File: src/rtl/shared_bus_arb.sv
// Shared data bus with round-robin arbitration, bounded locking and a registered, zero-filled output.
// Optional even-parity output is enabled by defining SHARED_BUS_PARITY_EN.
module shared_bus_arb #(
  parameter int unsigned DATA_W   = 17,
  parameter int unsigned NUM_SRC  = 16,
  parameter int unsigned SEL_W    = 4,
  parameter int unsigned NUM_MST  = 2,
  parameter int unsigned MST_W    = 1,
  parameter int unsigned LOCK_MAX = 8
) (
  input  logic                        clk,
  input  logic                        rst_n,
  input  logic [NUM_MST-1:0]          req,
  input  logic [NUM_MST-1:0]          lock,
  input  logic [NUM_MST*SEL_W-1:0]    sel,
  input  logic [NUM_SRC*DATA_W-1:0]   src_data,
  input  logic [NUM_SRC-1:0]          src_en,
  output logic [NUM_MST-1:0]          gnt,
  output logic [DATA_W-1:0]           bus_out,
  output logic                        bus_vld,
  output logic [MST_W-1:0]            bus_owner,
`ifdef SHARED_BUS_PARITY_EN
  output logic                        bus_par,
`endif
  output logic                        sel_err
);

  localparam int unsigned NUM_SLOT = 2 ** SEL_W;
  localparam int unsigned NUM_OWN  = 2 ** MST_W;
  localparam int unsigned CNT_W    = $clog2(LOCK_MAX + 1);

  typedef enum logic [0:0] {StIdle, StOwned} state_e;

  state_e             state;
  logic [MST_W-1:0]   last_owner;
  logic [CNT_W-1:0]   lock_cnt;

  // Slot and select tables padded to the full code space so every code decodes safely.
  logic [DATA_W-1:0]  slot_val [NUM_SLOT];
  logic [NUM_SLOT-1:0] slot_ok;
  logic [SEL_W-1:0]   sel_arr  [NUM_OWN];
  logic [NUM_OWN-1:0] req_pad;
  logic [NUM_OWN-1:0] lock_pad;

  for (genvar s = 0; s < NUM_SLOT; s++) begin : g_slot
    if (s < NUM_SRC) begin : g_impl
      assign slot_ok[s]  = src_en[s];
      assign slot_val[s] = src_en[s] ? src_data[s*DATA_W +: DATA_W] : '0;
    end else begin : g_none
      assign slot_ok[s]  = 1'b0;
      assign slot_val[s] = '0;
    end
  end

  for (genvar m = 0; m < NUM_OWN; m++) begin : g_mst
    if (m < NUM_MST) begin : g_impl
      assign sel_arr[m]  = sel[m*SEL_W +: SEL_W];
      assign req_pad[m]  = req[m];
      assign lock_pad[m] = lock[m];
    end else begin : g_none
      assign sel_arr[m]  = '0;
      assign req_pad[m]  = 1'b0;
      assign lock_pad[m] = 1'b0;
    end
  end

  logic               win_found;
  logic [MST_W-1:0]   win_idx;
  logic               stay;
  logic               grant_nxt;
  logic [MST_W-1:0]   owner_nxt;
  logic [SEL_W-1:0]   sel_nxt;
  logic [NUM_MST-1:0] gnt_nxt;

  always_comb begin
    win_found = 1'b0;
    win_idx   = '0;
    // Scan upward from last_owner+1, then wrap to 0..last_owner.
    for (int m = 0; m < NUM_MST; m++) begin
      if (!win_found && req[m] && (m > int'(last_owner))) begin
        win_found = 1'b1;
        win_idx   = MST_W'(m);
      end
    end
    for (int m = 0; m < NUM_MST; m++) begin
      if (!win_found && req[m] && (m <= int'(last_owner))) begin
        win_found = 1'b1;
        win_idx   = MST_W'(m);
      end
    end
    stay      = (state == StOwned) && req_pad[bus_owner] && lock_pad[bus_owner] &&
                (lock_cnt < CNT_W'(LOCK_MAX));
    grant_nxt = stay || win_found;
    owner_nxt = stay ? bus_owner : win_idx;
    sel_nxt   = sel_arr[owner_nxt];
    gnt_nxt   = '0;
    for (int m = 0; m < NUM_MST; m++) begin
      gnt_nxt[m] = grant_nxt && (owner_nxt == MST_W'(m));
    end
  end

  always_ff @(posedge clk or negedge rst_n) begin
    if (!rst_n) begin
      state      <= StIdle;
      last_owner <= MST_W'(NUM_MST - 1);
      lock_cnt   <= '0;
      gnt        <= '0;
      bus_out    <= '0;
      bus_vld    <= 1'b0;
      bus_owner  <= '0;
      sel_err    <= 1'b0;
`ifdef SHARED_BUS_PARITY_EN
      bus_par    <= 1'b0;
`endif
    end else if (grant_nxt) begin
      state      <= StOwned;
      last_owner <= owner_nxt;
      lock_cnt   <= stay ? (lock_cnt + CNT_W'(1)) : CNT_W'(1);
      gnt        <= gnt_nxt;
      bus_out    <= slot_val[sel_nxt];
      bus_vld    <= 1'b1;
      bus_owner  <= owner_nxt;
      sel_err    <= !slot_ok[sel_nxt];
`ifdef SHARED_BUS_PARITY_EN
      bus_par    <= ^slot_val[sel_nxt];
`endif
    end else begin
      state      <= StIdle;
      lock_cnt   <= '0;
      gnt        <= '0;
      bus_out    <= '0;
      bus_vld    <= 1'b0;
      bus_owner  <= '0;
      sel_err    <= 1'b0;
`ifdef SHARED_BUS_PARITY_EN
      bus_par    <= 1'b0;
`endif
    end
  end

endmodule

File: config.mk
export PLATFORM = ihp-sg13g2
export DESIGN_NAME = shared_bus_arb
export DESIGN_NICKNAME = d
export VERILOG_FILES = /design/src/rtl/shared_bus_arb.sv
export SDC_FILE = /design/constraint.sdc
export NUM_CORES = 1
export LEC_CHECK = 0
export ABC_CLOCK_PERIOD_IN_PS = 4900
export BUFFER_PORTS_ARGS = -buffer_cell sg13g2_buf_2
export CAP_MARGIN = 40
export CORE_ASPECT_RATIO = 1.4
export CORE_MARGIN = 35
export CORE_UTILIZATION = 45
export DETAILED_ROUTE_END_ITERATION = 10
export MAX_ROUTING_LAYER = Metal4
export PLACE_DENSITY = 0.84
export SETUP_SLACK_MARGIN = 0.15
export SLEW_MARGIN = 20
export SYNTH_ARGS = -nofsm -noshare
export SYNTH_HDL_FRONTEND = slang
export SYNTH_SLANG_ARGS = --single-unit
File: constraint.sdc
create_clock -name clk -period 4.9 [get_ports clk]
set_input_delay 0.98 -clock clk [delete_from_list [all_inputs] [get_ports clk]]
set_output_delay 0.98 -clock clk [all_outputs]
set_load 0.01 [all_outputs]
==> qor.csv <==
metric,value,unit
final period utilization,60.68,%
setup_tns,0,ns
TritonCTS clock tree,done,
synthesized area per cell,13.49,sq um
drt pass-1 iters,5,
dpl ws,1.819,ns
IO Port Bufs,323,
Crit Path Max Fanout,8,
combinational power share,43.7,%
RD Place Congestion,0.8169,
Crit path max-delay family,buffers and inverters,
final WL,35350,um
CTS root buf,buf_8,
Worst Tran Pin Value,0.2766,ns
drt wl/cell,41.54,um
Post-Syn Area,6891,sq um
share of layout cells above drive strength 1,41.13,%
ANT cells,0,
post-detail-place hpwl,32020,um
Final Net Count,1153,
Unique masters post-synth,29,
global-route wire length before repair,47920,um
Relative slew margins,88.97,%
Setup crit start kind,input port,
number of CTS-inserted buffers,5,
crit-path cells,"buf_2, and2_1, a221oi_1, a21o_2, inv_8, buf_1, mux2_1, buf_1, buf_1, buf_1, a21oi_1, a221oi_1, nor4_2, nor2_1",
slowest CP cell,mux2_1,
Final Critical Period,2.973,ns
drt drc,0,
post-route clock skew,0.002112,ns
RSZ-0062 raised after global routing,no,
vias in the first global route,5705,
final setup margin,1.927,ns
crit path capture type,flop,
Crit Path Class,in2reg,
"FF+latch count, synth",26,
post-CTS setup buffer count,0,
maxcap violations,0,
synth warn,1,
total number of vias,5876,
CTS resizes,0,
Die Wd,174.6,um
status,"complete, no violations",
fin. max-slew vios,0,
Buf/Inv on CP,6,
Area Growth Syn to Fin,39.26,%
synth cell count leaders,"a221oi_1, and2_1, nand3_1, a21oi_1, nor3_1",
highest clock rate,336.3,MHz
part of the power in registers,40.5,%
post-synth top area share,21.07,%
Metal2 Wirelength,16820,um
Tapcells,0,
pin count of the biggest net entering global routing,9,
die height,216.4,um
gr ovfl total,0,
core area,14570,sq um
drt initial violations,760,
Synth Flop Type,dfrbpq_1,
Metal4 wire length,2805,um
Total Power,819.2,uW
# hold bufs at CTS,0,
register area share after synthesis,18.49,%
Clock Power Share,15.9,%
top-count cell post-synth,a221oi_1,
switching part of the total power,31.06,%
Final Util,65.87,%
final hold viol count,0,
worst stage delay on the critical path,0.27,ns
Longest Clk Path Bufs,2,
Psw,254.5,uW
Worst-path clk slew,0.03,ns
Synth area leader,a221oi_1,
synthesized net count,813,
Area contributors post-synth,"a221oi_1, dfrbpq_1, and2_1, nand3_1, a21oi_1",
DR vias/cell,6.905,
initial antenna violation count,0,
final setup violation count,0,
power density over the cells,85.37,nW/um^2
H-tree depth,2,
full die area,37780,sq um
Pint,564.4,uW
worst skew pair latency,0.15,ns
Max IR drop VDD,1.629,mV
CP arrival,2.99,ns
Sink Count,26,
"Req. time, crit path",4.91,ns
Metal3 WL,15720,um
"Top cell by count, worst path",buf_1,
max-fanout violation count,0,
row count,37,
DRT antenna net count,0,
IO Count,324,
Leak Pwr,0.3600,uW
Starting Density,47.30,%
Post-Syn Instances,511,
gr usage total,16.32,%
min-delay worst type,reg2reg,
per-layer routing:
layer   part of all wire [%]  global-route usage (%)  vias to the layer above
Metal5                     0                       -                        -
Metal4                   7.9                  0.9810                        0
Metal3                    44                   18.36                      374
Metal2                    48                   29.10                     2780
Metal1                     -                       -                     2722
power groups by stage:
stage | combinational (uW) | sequential, uW | clock, uW
after floorplan | 207 | 339 | 0
after global placement | 342 | 334 | 0
after detailed placement | 351 | 334 | 0
after CTS | 352 | 332 | 131
after global routing | 387 | 333 | 139
final | 358 | 332 | 130
cells by family after synthesis:
logic type	count (synthesis)	synth area share, %
DFF	26	18.49
buffers and inverters	80	14.56
and+or+nand+nor	205	29.13
xor gates and xnor gates	2	0.4214
muxes	17	4.477
AOI/OAI and AO/OA	181	32.93
flip-flops by register name, indices dropped and copies added (netlist names):
signal,count
state,1
bus_out,17
lock_cnt,4
last_owner,1
bus_owner,1
sel_err,1
gnt,1
path summary, 6_finish.rpt:
path / from / endpoint / slack (ns) / cells past startpoint
min in group asynchronous: rst_n / lock_cnt[1] / 1.04 / 1
max: lock[1] / bus_out[1] / 1.93 / 14
min: lock_cnt[2] / lock_cnt[3] / 0.30 / 2
min reg2reg: lock_cnt[2] / lock_cnt[3] / 0.30 / 2
max reg2reg: bus_owner / bus_out[1] / 2.60 / 13
max in group asynchronous: rst_n / bus_out[1] / 3.01 / 4
worst register-to-register path, delay by kind of cell (launching register included):
family	cells	stage delay, ns
compound gates	4	0.68
simple gates	3	0.25
flops	1	0.21
mux	1	0.27
buf+inv	5	0.75
layout by cell type (no fill, tap or decap), types with 10 or more instances in the layout:
cell      netlist  final
nand3_1        45     45
a22oi_1        34     34
a21oi_1        42     42
dfrbpq_1       26     26
a221oi_1      100    100
buf_1          20     81
nor2_1         25     25
nor2b_1        13     13
inv_1           8     10
mux2_1         17     17
buf_2          16    323
and2_1         46     46
nor3_1         35     35
final cells by class:
type                            count  area, sq um
Clock inverter                      2        10.89
Multi-Input combinational cell    405         4614
Clock buffer                        5        117.9
Fill cell                         835         4971
Sequential cell                    26         1274
Timing Repair Buffer              404         3518
Inverter                            9        61.69
stage by stage:
stage	cells	hold slack, ns	cell area [sq um]
5_1_grt	851	0.3136	9596
2_1_floorplan	511	0.2698	6891
3_3_place_gp	844	0.2852	9468
6_report	851	0.2970	9596
4_1_cts	851	0.3005	9596
3_5_place_dp	844	0.2908	9468
No activity file was read; power rests on OpenSTA's default activity.
